**src/rtl/alu_pkg.sv**
```systemverilog
// Shared ALU definitions: operation codes used by the control stage and the
// execute stage, plus the execute-stage FSM state type.
package alu_pkg;

  typedef enum logic [3:0] {
    ALU_AND = 4'b0000,
    ALU_OR  = 4'b0001,
    ALU_ADD = 4'b0010,
    ALU_XOR = 4'b0011,
    ALU_SUB = 4'b0110,
    ALU_SLT = 4'b0111,
    ALU_SLL = 4'b1000,
    ALU_SRL = 4'b1001,
    ALU_SRA = 4'b1010,
    ALU_MUL = 4'b1100
  } alu_op_e;

  typedef enum logic {
    ST_IDLE     = 1'b0,
    ST_MUL_BUSY = 1'b1
  } alu_state_e;

endpackage

```
**src/rtl/alu_mul_seq.sv**
```systemverilog
// Iterative shift-add multiplier: one partial-product step per cycle, XLEN
// steps, low XLEN bits of the product. done pulses for one cycle once the
// product is final.
module alu_mul_seq #(
  parameter int unsigned XLEN = 32
) (
  input  logic            clk,
  input  logic            reset,
  input  logic            start,
  input  logic [XLEN-1:0] op_a,
  input  logic [XLEN-1:0] op_b,
  output logic            done,
  output logic [XLEN-1:0] product
);

  localparam int unsigned CW = $clog2(XLEN + 1);

  logic [XLEN-1:0] mcand;
  logic [XLEN-1:0] mplier;
  logic [XLEN-1:0] acc;
  logic [CW-1:0]   cnt;
  logic            busy;

  // Load operands on start, then add/shift once per cycle until XLEN steps done
  always_ff @(posedge clk) begin
    if (reset) begin
      mcand  <= '0;
      mplier <= '0;
      acc    <= '0;
      cnt    <= '0;
      busy   <= 1'b0;
      done   <= 1'b0;
    end else begin
      done <= 1'b0;
      if (start) begin
        mcand  <= op_a;
        mplier <= op_b;
        acc    <= '0;
        cnt    <= '0;
        busy   <= 1'b1;
      end else if (busy) begin
        if (mplier[0]) begin
          acc <= acc + mcand;
        end
        mcand  <= mcand << 1;
        mplier <= mplier >> 1;
        cnt    <= cnt + 1'b1;
        if (cnt == CW'(XLEN - 1)) begin
          busy <= 1'b0;
          done <= 1'b1;
        end
      end
    end
  end

  assign product = acc;

endmodule

```
**src/rtl/alu_exec.sv**
```systemverilog
// ALU execute stage with valid/ready handshakes on both sides.
// Single-cycle ops register their result the cycle after accept.
// Optional macro ALU_EXEC_MUL_EN adds an iterative multiplier (code 1100);
// without it code 1100 is reported as illegal and the FSM is IDLE only.
module alu_exec
  import alu_pkg::*;
#(
  parameter int unsigned XLEN = 32
) (
  input  logic            clk,
  input  logic            reset,
  input  logic            in_valid,
  output logic            in_ready,
  input  logic [3:0]      alu_ctrl,
  input  logic [XLEN-1:0] op_a,
  input  logic [XLEN-1:0] op_b,
  output logic            out_valid,
  input  logic            out_ready,
  output logic [XLEN-1:0] result,
  output logic            zero,
  output logic            illegal
);

  logic            accept;
  logic [XLEN-1:0] alu_res;
  logic            alu_ill;

  assign accept = in_valid && in_ready;

  // Single-cycle datapath: logic, arithmetic, compare and shifts
  always_comb begin
    alu_res = '0;
    alu_ill = 1'b0;
    case (alu_ctrl)
      ALU_AND: alu_res = op_a & op_b;
      ALU_OR:  alu_res = op_a | op_b;
      ALU_ADD: alu_res = op_a + op_b;
      ALU_XOR: alu_res = op_a ^ op_b;
      ALU_SUB: alu_res = op_a - op_b;
      ALU_SLT: alu_res = {{(XLEN-1){1'b0}}, ($signed(op_a) < $signed(op_b))};
      ALU_SLL: alu_res = op_a << op_b[4:0];
      ALU_SRL: alu_res = op_a >> op_b[4:0];
      ALU_SRA: alu_res = $signed(op_a) >>> op_b[4:0];
`ifdef ALU_EXEC_MUL_EN
      ALU_MUL: alu_res = '0;
`endif
      default: begin
        alu_res = '0;
        alu_ill = 1'b1;
      end
    endcase
  end

`ifdef ALU_EXEC_MUL_EN
  alu_state_e      state;
  logic            mul_start;
  logic            mul_done;
  logic [XLEN-1:0] mul_product;

  assign mul_start = accept && (alu_ctrl == ALU_MUL);
  assign in_ready  = (state == ST_IDLE) && (!out_valid || out_ready);

  alu_mul_seq #(
    .XLEN(XLEN)
  ) u_mul (
    .clk     (clk),
    .reset   (reset),
    .start   (mul_start),
    .op_a    (op_a),
    .op_b    (op_b),
    .done    (mul_done),
    .product (mul_product)
  );

  // Control FSM with registered outputs; MUL parks in MUL_BUSY until done
  always_ff @(posedge clk) begin
    if (reset) begin
      state     <= ST_IDLE;
      out_valid <= 1'b0;
      result    <= '0;
      zero      <= 1'b0;
      illegal   <= 1'b0;
    end else begin
      case (state)
        ST_IDLE: begin
          if (mul_start) begin
            state     <= ST_MUL_BUSY;
            out_valid <= 1'b0;
          end else if (accept) begin
            out_valid <= 1'b1;
            result    <= alu_res;
            zero      <= (alu_res == '0);
            illegal   <= alu_ill;
          end else if (out_ready) begin
            out_valid <= 1'b0;
          end
        end
        ST_MUL_BUSY: begin
          if (mul_done) begin
            state     <= ST_IDLE;
            out_valid <= 1'b1;
            result    <= mul_product;
            zero      <= (mul_product == '0);
            illegal   <= 1'b0;
          end
        end
        default: state <= ST_IDLE;
      endcase
    end
  end
`else
  // With only the IDLE state the state register folds away entirely
  assign in_ready = !out_valid || out_ready;

  // Output register: load on accept, clear valid once consumed
  always_ff @(posedge clk) begin
    if (reset) begin
      out_valid <= 1'b0;
      result    <= '0;
      zero      <= 1'b0;
      illegal   <= 1'b0;
    end else if (accept) begin
      out_valid <= 1'b1;
      result    <= alu_res;
      zero      <= (alu_res == '0);
      illegal   <= alu_ill;
    end else if (out_ready) begin
      out_valid <= 1'b0;
    end
  end
`endif

endmodule

```
**config.mk**
```make
export PLATFORM = asap7
export DESIGN_NAME = alu_exec
export DESIGN_NICKNAME = d
export VERILOG_FILES = /design/src/rtl/alu_pkg.sv /design/src/rtl/alu_mul_seq.sv /design/src/rtl/alu_exec.sv
export SDC_FILE = /design/constraint.sdc
export NUM_CORES = 1
export LEC_CHECK = 0
export BUFFER_PORTS_ARGS = -buffer_cell BUFx2_ASAP7_75t_R
export CAP_MARGIN = 20
export CORE_ASPECT_RATIO = 0.7
export CORE_MARGIN = 0.75
export CORE_UTILIZATION = 37
export CORNER = BC
export DETAILED_ROUTE_END_ITERATION = 7
export REMOVE_ABC_BUFFERS = 1
export SLEW_MARGIN = 20
export SYNTH_ARGS = -nofsm -noshare
export SYNTH_HDL_FRONTEND = slang
export SYNTH_SLANG_ARGS = --single-unit
```
**constraint.sdc**
```tcl
# times in ps, capacitances in fF
create_clock -name clk -period 510 [get_ports clk]
set_clock_uncertainty 15 [all_clocks]
set_input_delay 102 -clock clk [delete_from_list [all_inputs] [get_ports clk]]
set_output_delay 102 -clock clk [all_outputs]
set_load 5 [all_outputs]
```
---- After elaboration in Yosys (flattened, before gate mapping) ----
Index checks and enable logic that the tools add are counted.
storage, ports and cells
  flip-flop bits (word level) ............. 35
  input port bits ......................... 72
  output and inout bits ................... 36
  logic and storage cells ................. 32
operators by class
  $add $sub $neg .......................... 2
  order comparisons ....................... 1
  equal/unequal tests ..................... 8
  shift operators ......................... 3
  muxes and demuxes ....................... 4
  bitwise gates (word level) .............. 3
  reductions and logical operators ........ 7
operators with widths
  operator            count
  $pmux 32 s9         1
  $add 32x32->32      1
  $and 32x32->32      1
  $logic_not 32->1    1
  $lt 32x32->1        1
  $or 32x32->32       1
  $shl 32x5->32       1
  $shr 32x5->32       1
  $sshr 32x5->32      1
  $sub 32x32->32      1
  $xor 32x32->32      1
  $eq 4x4->1 const B  3
  $reduce_or 9->1     1
  $eq 4x2->1 const B  2
  $eq 4x3->1 const B  2
  $eq 4x1->1 const B  1
  $logic_not 4->1     1
  $mux 1              3
  $reduce_bool 2->1   1
  $logic_and 1x1->1   1
  $logic_not 1->1     1
  $logic_or 1x1->1    1

---- Longest topological paths before layout ----
Gate-level depths: netlist of run 1.
  word-level depth ........................ 4
  depth in mapped cells ................... 17
  depth with buffers taken out ............ 14

---- Worst setup path after synthesis of run 1 ----
OpenSTA, ideal clock, no wires.
  path kind ............................... input port to flip-flop
  from .................................... input op_b[0]
  to ...................................... register zero
  setup time .............................. 15.3 ps
  data arrival time ....................... 469.0 ps
  required time ........................... 479.7 ps
  path slack .............................. 10.7 ps
  cell stages on the path ................. 16
  path buffers ............................ 4
  path through ............................ BUFx6f > BUFx3 > BUFx2 > BUFx2 > AND2x2 > FAx1 > MAJx2 > OA211x2 > NOR2x1 > XOR2x2 > OA222x2 > AND5x1 > AND5x1 > AND5x1 > AND4x1 > AO32x2
between the ends
  longest elaborated chain between the ends .. 3
  elaborated cells between the ends (all ways) .. 11
  those cells by class .................... add/sub: 2; order compare: 1; shift: 3; mux: 1; bitwise: 3; reduce/logical: 1
ends and longest elaborated chain
  what                                    RTL line         source
  from (decl)                             alu_exec.sv:16   input logic [XLEN-1:0] op_b,
  $sub 32x32->32 (tied with other cells)  alu_exec.sv:39   ALU_SUB: alu_res = op_a - op_b;
  $pmux 32 s9 (*)                         alu_exec.sv:34   case (alu_ctrl)
  $logic_not 32->1 (*)                    alu_exec.sv:125  zero <= (alu_res == '0);
  to (signal assigned)                    alu_exec.sv:125
  to (decl)                               alu_exec.sv:20   output logic zero,
Every way passes the cells marked *; elsewhere a longest branch is shown, timed or not.
A chain may end at the register's enable or synchronous reset.

---- Final worst setup path of run 1 ----
Same ends and word-level chain as after synthesis.

==> results of run 1 <==
[cell type report]
type / count / share of cell area
tap: 173 / 0.0260
timing repair buffer: 169 / 0.0719
clock buffer: 8 / 0.00835
inverter: 129 / 0.0296
sequential: 35 / 0.0526
multi-input combinational: 1401 / 0.811
[how the worst max path moves through the flow]
stage	end	slack, ps	cells after the start
global placement	zero	34	14
CTS	zero	77	14
finish	zero	67	14
global route	zero	62	14
floorplan	zero	47	11
detailed placement	zero	33	14
[cells by family after synthesis]
family / after synthesis / share of synthesized area
compound gates: 674 / 0.451
xor+xnor: 74 / 0.0641
fa+ha+maj: 52 / 0.0376
buf+inv: 279 / 0.0959
flops: 35 / 0.0551
simple gates: 601 / 0.296
[cell usage after synthesis (35+ instances only)]
| cell type | instances | area, µm² |
|---|---|---|
| AND2x2 | 151 | 13.2 |
| AND3x1 | 62 | 5.42 |
| AND4x1 | 38 | 3.88 |
| AO21x1 | 164 | 14.3 |
| AOI21x1 | 38 | 4.43 |
| BUFx2 | 125 | 9.11 |
| DFFHQNx1 | 35 | 10.2 |
| INVx1 | 123 | 5.38 |
| MAJx2 | 50 | 6.56 |
| NAND2x1 | 118 | 10.3 |
| NOR2x1 | 52 | 4.55 |
| OA211x2 | 141 | 16.4 |
| OA21x2 | 90 | 9.19 |
| OR2x2 | 36 | 3.15 |
| OR3x1 | 92 | 8.05 |
| XNOR2x2 | 48 | 7.70 |
[power by group]
group / switching [W] / leakage, nW / internal [W]
Sequential: 0.00000321 / 5.64 / 0.000115
Clock: 0.0000402 / 1.49 / 0.0000861
Combinational: 0.000349 / 121 / 0.000278
Total: 0.000392 / 128 / 0.000479
[flip-flops by register name (all words and copies together), names as in the netlist]
register and count:
result 32, illegal 1, out_valid 1, zero 1
[critical path, cell delays in order]
cell,delay [ps]
BUFx3,21
BUFx6f,22
BUFx6f,22
NOR2x1,17
AO21x1,25
AO22x1,25
OR3x1,18
OA211x2,24
OA222x2,28
AND5x1,30
AND5x1,30
AND5x1,34
AND4x1,22
AO32x2,21
[metal layers]
layer  wire length, µm  vias up  share of wire
M7                   0        -              0
M6                  39        0         0.0058
M5                 124       24          0.018
M4                1340      214           0.20
M3                2810     2049           0.42
M2                2460     9963           0.36
M1                   -     6417              -
[stage by stage]
step / std cells / setup WS (ps) / instance area, µm² / utilization
after global placement: 1907 / 34.0 / 192 / 0.386
after floorplan: 1565 / 47.3 / 173 / -
after detailed placement: 1907 / 32.6 / 192 / 0.386
after CTS: 1915 / 76.9 / 194 / 0.389
final: 1915 / 67.0 / 194 / 0.389
after global routing: 1915 / 62.2 / 194 / 0.389
==> run_results.csv, run 1 <==
group,metric,value,unit
placement,dp_hpwl,5570,µm
die,core,498,µm²
cells_and_area,finalNetCount,1815,
global_route,grt_pass1_wl,9560,µm
die,die_area,571,µm²
critical_path,worstPathMaxFanout,29,
clocking,clkSinkCount,35,
synthesis,synth.avg_cell_area,0.108,µm²
critical_path,critPathCaptureType,"flip-flop",
die,die_y,20.2,µm
global_route,grt_overflow_total,0,
min_path,min_path_type,"reg -> reg",
synthesis,synth-async-reset-ratio,0,
drt,drc,0,
critical_path,crit_path_start,"op_b[0]",
critical_path,reg2reg_from,"out_valid",
power,vdd.ir_drop.worst,2.57,mV
clocking,htreeDepth,2,
die,die_w,28.2,µm
cells_and_area,mostFrequentLayoutCell,"AO21x1",
global_route,busiest_layer,"M2",
synthesis,ys_warn_count,1,
cells_and_area,final_cell_mix,"164 x AO21x1, 151 x AND2x2, 141 x OA211x2",
global_route,m4_usage,0.0655,
sta,period_needed,443,ps
die,row_count,69,
sta,rsz0062_at_grt,"false",
die,ioPinCount,108,
drt,wl,6770,µm
power,powerDensity,4490,nW/µm²
synthesis,ys.flop_type,"DFFHQNx1",
cells_and_area,drive_above_1_share,0.448,
clocking,path_clk_slew,12,ps
global_route,grt_max_degree,52,
clocking,cts_made_buffers,5,
run_status,outcome,"finished clean",
sta,tns,0,ps
drt,via_per_inst,9.75,
clocking,cts_tree,"done",
power,cellLeakagePower,128,nW
synthesis,synth.distinct_cells,48,
synthesis,synthCells,1715,
cells_and_area,multi_input_area,157,µm²
drt,vias,18700,
critical_path,worstReg2RegEnd,"zero",
critical_path,cp.required,523,ps
clocking,clockBufferDepth,2,
cells_and_area,n_antenna_cell,0,
global_route,grt_use_total,0.137,
clocking,worstSkewPairLatency,36,ps
clocking,cts.hold.buffers_added,0,
drt,drtIter0Drc,671,
placement,place.gp.congestion,0.683,
sta,setup_viol,0,
placement,portBuffers,107,
sta,tightestPinTransition,166,ps
clocking,ctsResizeCount,0,
job,drv_cap,0,
clocking,cts_root_buf,"BUFx8",
synthesis,synth_area,185,µm²
sta,period_share,0.869,
synthesis,ys_seq_area_frac,0.0551,
synthesis,synth_seq_cells,35,
global_route,grtUsagem3,0.237,
min_path,hp-start,"result[20]",
cells_and_area,synthToLayoutAreaGrowth,4.63,%
sta,relSlewSlack,0.483,
critical_path,crit_arrival,456,ps
critical_path,r2r_slack,191,ps
global_route,m2_usage,0.352,
sta,drv_slew,0,
clocking,cts_setup_buffers,0,
critical_path,worstRegToRegCells,10,
drt,postRouteAntennaNets,0,
drt,drt_pre_antenna_iters,4,
min_path,hold_end,"result[20]",
sta,finalHoldViolations,0,
die,start_util,0.372,
global_route,grt_pass1_vias,15300,
drt,wl_per_cell,3.54,µm
critical_path,crit_path_start_kind,"input pin",
power,finalPower,0.000871,W
cells_and_area,regArea,10.2,µm²
sta,fmax,2.26,GHz
min_path,min_path_cells,1,
sta,holdWs,26.4,ps
cells_and_area,fillCellCount,2648,
critical_path,critPathKind,"in -> reg",
Note: power is estimated with default switching activity, not from simulation.
==> run 2: changes to the inputs <==
BUFFER_PORTS_ARGS = -buffer_cell BUFx4_ASAP7_75t_R   (was -buffer_cell BUFx2_ASAP7_75t_R)
PLACE_DENSITY = 0.63   (was default)
==> run 2 against run 1 <==
Net effect: routed wire length is 2.8% lower; highest routed layer unchanged; clock power is 18% lower; critical path depth is 1 lower.
==> run_results.csv, run 2 (synthesized netlist as in run 1, its figures left out) <==
group,metric,value,unit
clocking,cts_tree,"done",
clocking,cts.hold.buffers_added,0,
critical_path,worstRegToRegCells,10,
cells_and_area,final_cells,1899,
drt,drc,0,
cells_and_area,finalNetCount,1799,
sta,drv_slew,0,
drt,wl,6590,µm
min_path,hp-start,"result[20]",
cells_and_area,synthToLayoutAreaGrowth,5.34,%
job,drv_cap,0,
power,combinationalPowerShare,0.741,
critical_path,crit_arrival,483,ps
global_route,grt_pass1_vias,15000,
sta,tns,0,ps
die,die_y,20.2,µm
clocking,ctsResizeCount,0,
die,row_count,69,
power,p_sw,0.000390,W
sta,setup_viol,0,
cells_and_area,n_antenna_cell,0,
critical_path,worstPathMaxFanout,42,
power,swShare,0.458,
placement,place.gp.congestion,0.678,
drt,vias,18400,
sta,period_needed,468,ps
sta,fmax,2.14,GHz
power,seqPwrFrac,0.138,
critical_path,critPathMaxStageDelay,35,ps
cells_and_area,largest_register_ffs,32,
cells_and_area,mostFrequentLayoutCell,"AO21x1",
clocking,cts_root_buf,"BUFx8",
cells_and_area,fillCellCount,2570,
die,start_util,0.372,
critical_path,crit_path_start_kind,"input pin",
critical_path,critPathCaptureType,"flip-flop",
sta,finalHoldViolations,0,
sta,period_share,0.918,
drt,via_per_inst,9.69,
drt,wl_per_cell,3.47,µm
sta,relSlewSlack,0.432,
die,die_area,571,µm²
critical_path,worstReg2RegEnd,"zero",
critical_path,reg2reg_from,"out_valid",
min_path,hold_end,"result[20]",
clocking,clockBufferDepth,2,
drt,drtIter0Drc,554,
critical_path,path_cells,"BUFx4 > BUFx6f > AND2x2 > AOI211x1 > NOR3x1 > OA31x2 > OAI21x1 > AND4x1 > OA211x2 > AND5x1 > AND5x1 > AND4x1 > AO32x2",
clocking,worstSkewPairLatency,38,ps
global_route,grt_max_degree,52,
power,powerDensity,4370,nW/µm²
clocking,cts_setup_buffers,0,
power,internal_power,0.000462,W
global_route,grt_overflow_total,0,
run_status,outcome,"finished clean",
placement,portBuffers,107,
critical_path,critPathKind,"in -> reg",
cells_and_area,final_cell_mix,"164 x AO21x1, 151 x AND2x2, 141 x OA211x2",
sta,tightestPinTransition,182,ps
clocking,clkSinkCount,35,
critical_path,cp.required,524,ps
placement,dp_hpwl,5390,µm
power,clkPwrFrac,0.121,
clocking,htreeDepth,2,
clocking,cts_made_buffers,5,
cells_and_area,largest-register,"result",
drt,drt_pre_antenna_iters,6,
power,cellLeakagePower,130,nW
critical_path,crit_path_start,"op_b[0]",
critical_path,r2r_slack,177,ps
die,ioPinCount,108,
critical_path,cpMaxStageDelayCell,"AND5x1",
cells_and_area,drive_above_1_share,0.443,
power,vdd.ir_drop.worst,1.74,mV
sta,rsz0062_at_grt,"false",
die,core,498,µm²
global_route,grt_use_total,0.133,
min_path,min_path_type,"reg -> reg",
global_route,grt_pass1_wl,9380,µm
drt,postRouteAntennaNets,0,
clocking,path_clk_slew,12,ps
placement,placedCellCount,1891,
min_path,min_path_cells,1,
die,die_w,28.2,µm
[run 2: worst max path at each step]
stage	slack [ps]	cells past startpoint	to
floorplan	47	11	zero
global placement	17	15	zero
detailed placement	16	15	zero
CTS	61	15	zero
global route	48	13	zero
finish	42	13	zero
[run 2: layout make-up]
cell class / instances / area, µm² / area share
clock inverter: 2 / 0.175 / 0.000896
multi-input combinational: 1401 / 157 / 0.806
tap: 173 / 5.04 / 0.0258
inverter: 129 / 5.74 / 0.0294
clock buffer: 6 / 1.11 / 0.00568
sequential: 35 / 10.2 / 0.0523
timing repair buffer: 153 / 15.6 / 0.0799
[run 2: power groups by stage]
stage | Clock, W | Combinational [W] | Sequential, W
2_1_floorplan | 0 | 0.000458 | 0.000121
3_3_place_gp | 0 | 0.000618 | 0.000121
3_5_place_dp | 0 | 0.000620 | 0.000121
4_1_cts | 0.000104 | 0.000621 | 0.000118
5_1_grt | 0.000108 | 0.000648 | 0.000118
6_report | 0.000103 | 0.000632 | 0.000118
[run 2: through the flow]
step	util	area (µm²)	setup WS, ps	hold WS (ps)	power [W]
global route	0.392	195	48.2	27.7	0.000874
global placement	0.389	194	16.9	25.8	0.000739
detailed placement	0.389	194	15.9	25.3	0.000741
finish	0.392	195	41.6	25.6	0.000853
floorplan	-	173	47.3	23.8	0.000579
CTS	0.392	195	61.1	26.2	0.000843
[run 2: routing by layer]
metal	vias up	wire length [µm]	global-route usage
M4	185	1220	0.0544
M3	1939	2830	0.239
M7	-	0	0
M6	0	17	0
M5	10	137	0.0132
M2	9882	2380	0.343
M1	6385	-	-
[run 2: worst max-delay path: cells and delay by family]
| kind | cells | cell delay (ps) |
|---|---|---|
| AOI/OAI and AO/OA | 5 | 108 |
| and+or+nand+nor | 6 | 177 |
| buffers and inverters | 2 | 59 |
==> run 3: changes to the inputs <==
CELL_PAD_IN_SITES_DETAIL_PLACEMENT = 1   (was default)
CELL_PAD_IN_SITES_GLOBAL_PLACEMENT = 1   (was default)
PLACE_DENSITY = 0.76   (was 0.63)
==> run 3 against run 2 <==
Net effect: largest power group unchanged; flip-flop and latch count unchanged; highest routed layer unchanged; power grew 5.3%; sequential share of layout area is essentially flat; fmax is 3.7% higher; die area unchanged; largest cell class unchanged; critical path depth did not move; first-iteration DRC count rose by 7.2%; critical path type unchanged; via count increased by 0.53%.
==> run_results.csv, run 3 (synthesized netlist as in run 1, its figures left out) <==
group,metric,value,unit
clocking,cts_made_buffers,5,
global_route,grt_overflow_total,0,
sta,setup_viol,0,
clocking,worstSkewPairLatency,36,ps
critical_path,cp_top_family,"simple AND/OR/NAND/NOR gates",
sta,period_share,0.885,
power,vdd.ir_drop.worst,2.11,mV
power,p_sw,0.000397,W
cells_and_area,largest-register,"result",
cells_and_area,n_antenna_cell,0,
cells_and_area,fillCellCount,3237,
global_route,busiest_layer,"M2",
drt,wl,6880,µm
drt,drt_pre_antenna_iters,6,
drt,vias,18500,
sta,tightestPinTransition,188,ps
power,combinationalPowerShare,0.709,
cells_and_area,mostFrequentLayoutCell,"AO21x1",
critical_path,worstPathMaxFanout,47,
power,cellLeakagePower,130,nW
critical_path,r2r_slack,189,ps
critical_path,path_common_cell,"AND5x1",
cells_and_area,finalNetCount,1795,
critical_path,crit_arrival,465,ps
critical_path,cpMaxStageDelayCell,"AND5x1",
job,drv_cap,0,
die,start_util,0.372,
critical_path,worstReg2RegEnd,"zero",
clocking,clockBufferDepth,2,
run_status,outcome,"finished clean",
drt,wl_per_cell,3.63,µm
power,powerDensity,4600,nW/µm²
power,internal_power,0.000500,W
clocking,cts_tree,"done",
global_route,grt_pass1_vias,15800,
critical_path,critPathKind,"in -> reg",
die,die_y,20.2,µm
global_route,grt_max_degree,52,
critical_path,critPathMaxStageDelay,33,ps
sta,tns,0,ps
drt,wl_m2,2520,µm
sta,relSlewSlack,0.412,
critical_path,crit_path_start_kind,"input pin",
power,seqPwrFrac,0.131,
cells_and_area,final_cell_mix,"164 x AO21x1, 151 x AND2x2, 141 x OA211x2",
clocking,path_clk_slew,14,ps
placement,portBuffers,107,
sta,rsz0062_at_grt,"false",
clocking,cts.hold.buffers_added,0,
placement,dp_hpwl,5660,µm
sta,fmax,2.21,GHz
cells_and_area,synthToLayoutAreaGrowth,5.43,%
drt,drtIter0Drc,594,
critical_path,path_cells,"BUFx4 > BUFx6f > NOR2x1 > AO21x1 > AO22x1 > OR3x1 > OA211x2 > OA222x2 > AND5x1 > AND5x1 > AND5x1 > AND4x1 > AO32x2",
die,row_count,69,
min_path,hp-start,"result[8]",
die,core,498,µm²
die,ioPinCount,108,
min_path,min_path_type,"reg -> reg",
clocking,htreeDepth,2,
critical_path,worstRegToRegCells,10,
drt,m4_length,1280,µm
sta,period_needed,452,ps
min_path,min_path_cells,1,
cells_and_area,largest_register_ffs,32,
clocking,ctsResizeCount,0,
global_route,grt_pass1_wl,9820,µm
cells_and_area,fin_util,0.392,
sta,finalHoldViolations,0,
global_route,m4_usage,0.0664,
power,clkPwrFrac,0.160,
min_path,hold_end,"result[8]",
global_route,grtUsagem3,0.250,
drt,postRouteAntennaNets,0,
sta,drv_slew,0,
cells_and_area,drive_above_1_share,0.441,
global_route,grt_use_total,0.139,
critical_path,cp.required,524,ps
die,die_w,28.2,µm
drt,wl_m3,2950,µm
global_route,m2_usage,0.352,
power,swShare,0.443,
critical_path,critPathCaptureType,"flip-flop",
die,die_area,571,µm²
clocking,cts_setup_buffers,0,
drt,drc,0,
placement,place.gp.congestion,0.681,
clocking,clkSinkCount,35,
drt,via_per_inst,9.76,
critical_path,reg2reg_from,"out_valid",
critical_path,crit_buf_inv,2,
clocking,cts_root_buf,"BUFx8",
run 3: area by class of cell:
type	count	area (µm²)	share of cell area
Sequential cell	35	10.2	0.0522
Tap cell	173	5.04	0.0258
Multi-Input combinational cell	1401	157	0.805
Clock inverter	1	0.117	0.000597
Inverter	129	5.74	0.0294
Clock buffer	7	1.75	0.00896
Timing Repair Buffer	149	15.2	0.0777
run 3: metal layers:
layer	part of all wire	up-vias
M6	0.0010	0
M2	0.37	10200
M4	0.19	171
M7	0	-
M1	-	6376
M3	0.43	1766
M5	0.018	8
run 3: stage by stage:
stage	setup slack (ps)	power, W	area [µm²]	instances	hold slack, ps
after floorplan	47.3	0.000579	173	1565	23.8
after global placement	30.1	0.000739	193	1887	25.8
after detailed placement	26.2	0.000745	193	1887	25.0
after CTS	70.9	0.000888	195	1895	26.3
after global routing	58.4	0.000918	195	1895	27.5
final	58.5	0.000898	195	1895	25.7
run 3: how the worst max path moves through the flow:
stage                       start   end  slack [ps]  depth (start not counted)
after global placement    op_b[0]  zero          30                         15
after CTS                 op_b[0]  zero          71                         15
after global routing      op_b[0]  zero          58                         13
after floorplan           op_b[3]  zero          47                         11
final                     op_b[0]  zero          58                         13
after detailed placement  op_b[0]  zero          26                         15
run 3: power by group through the flow:
stage | sequential, W | combinational (W) | clock, W
4_1_cts | 0.000118 | 0.000626 | 0.000144
2_1_floorplan | 0.000121 | 0.000458 | 0
3_3_place_gp | 0.000121 | 0.000618 | 0
5_1_grt | 0.000118 | 0.000652 | 0.000148
6_report | 0.000118 | 0.000637 | 0.000143
3_5_place_dp | 0.000121 | 0.000624 | 0
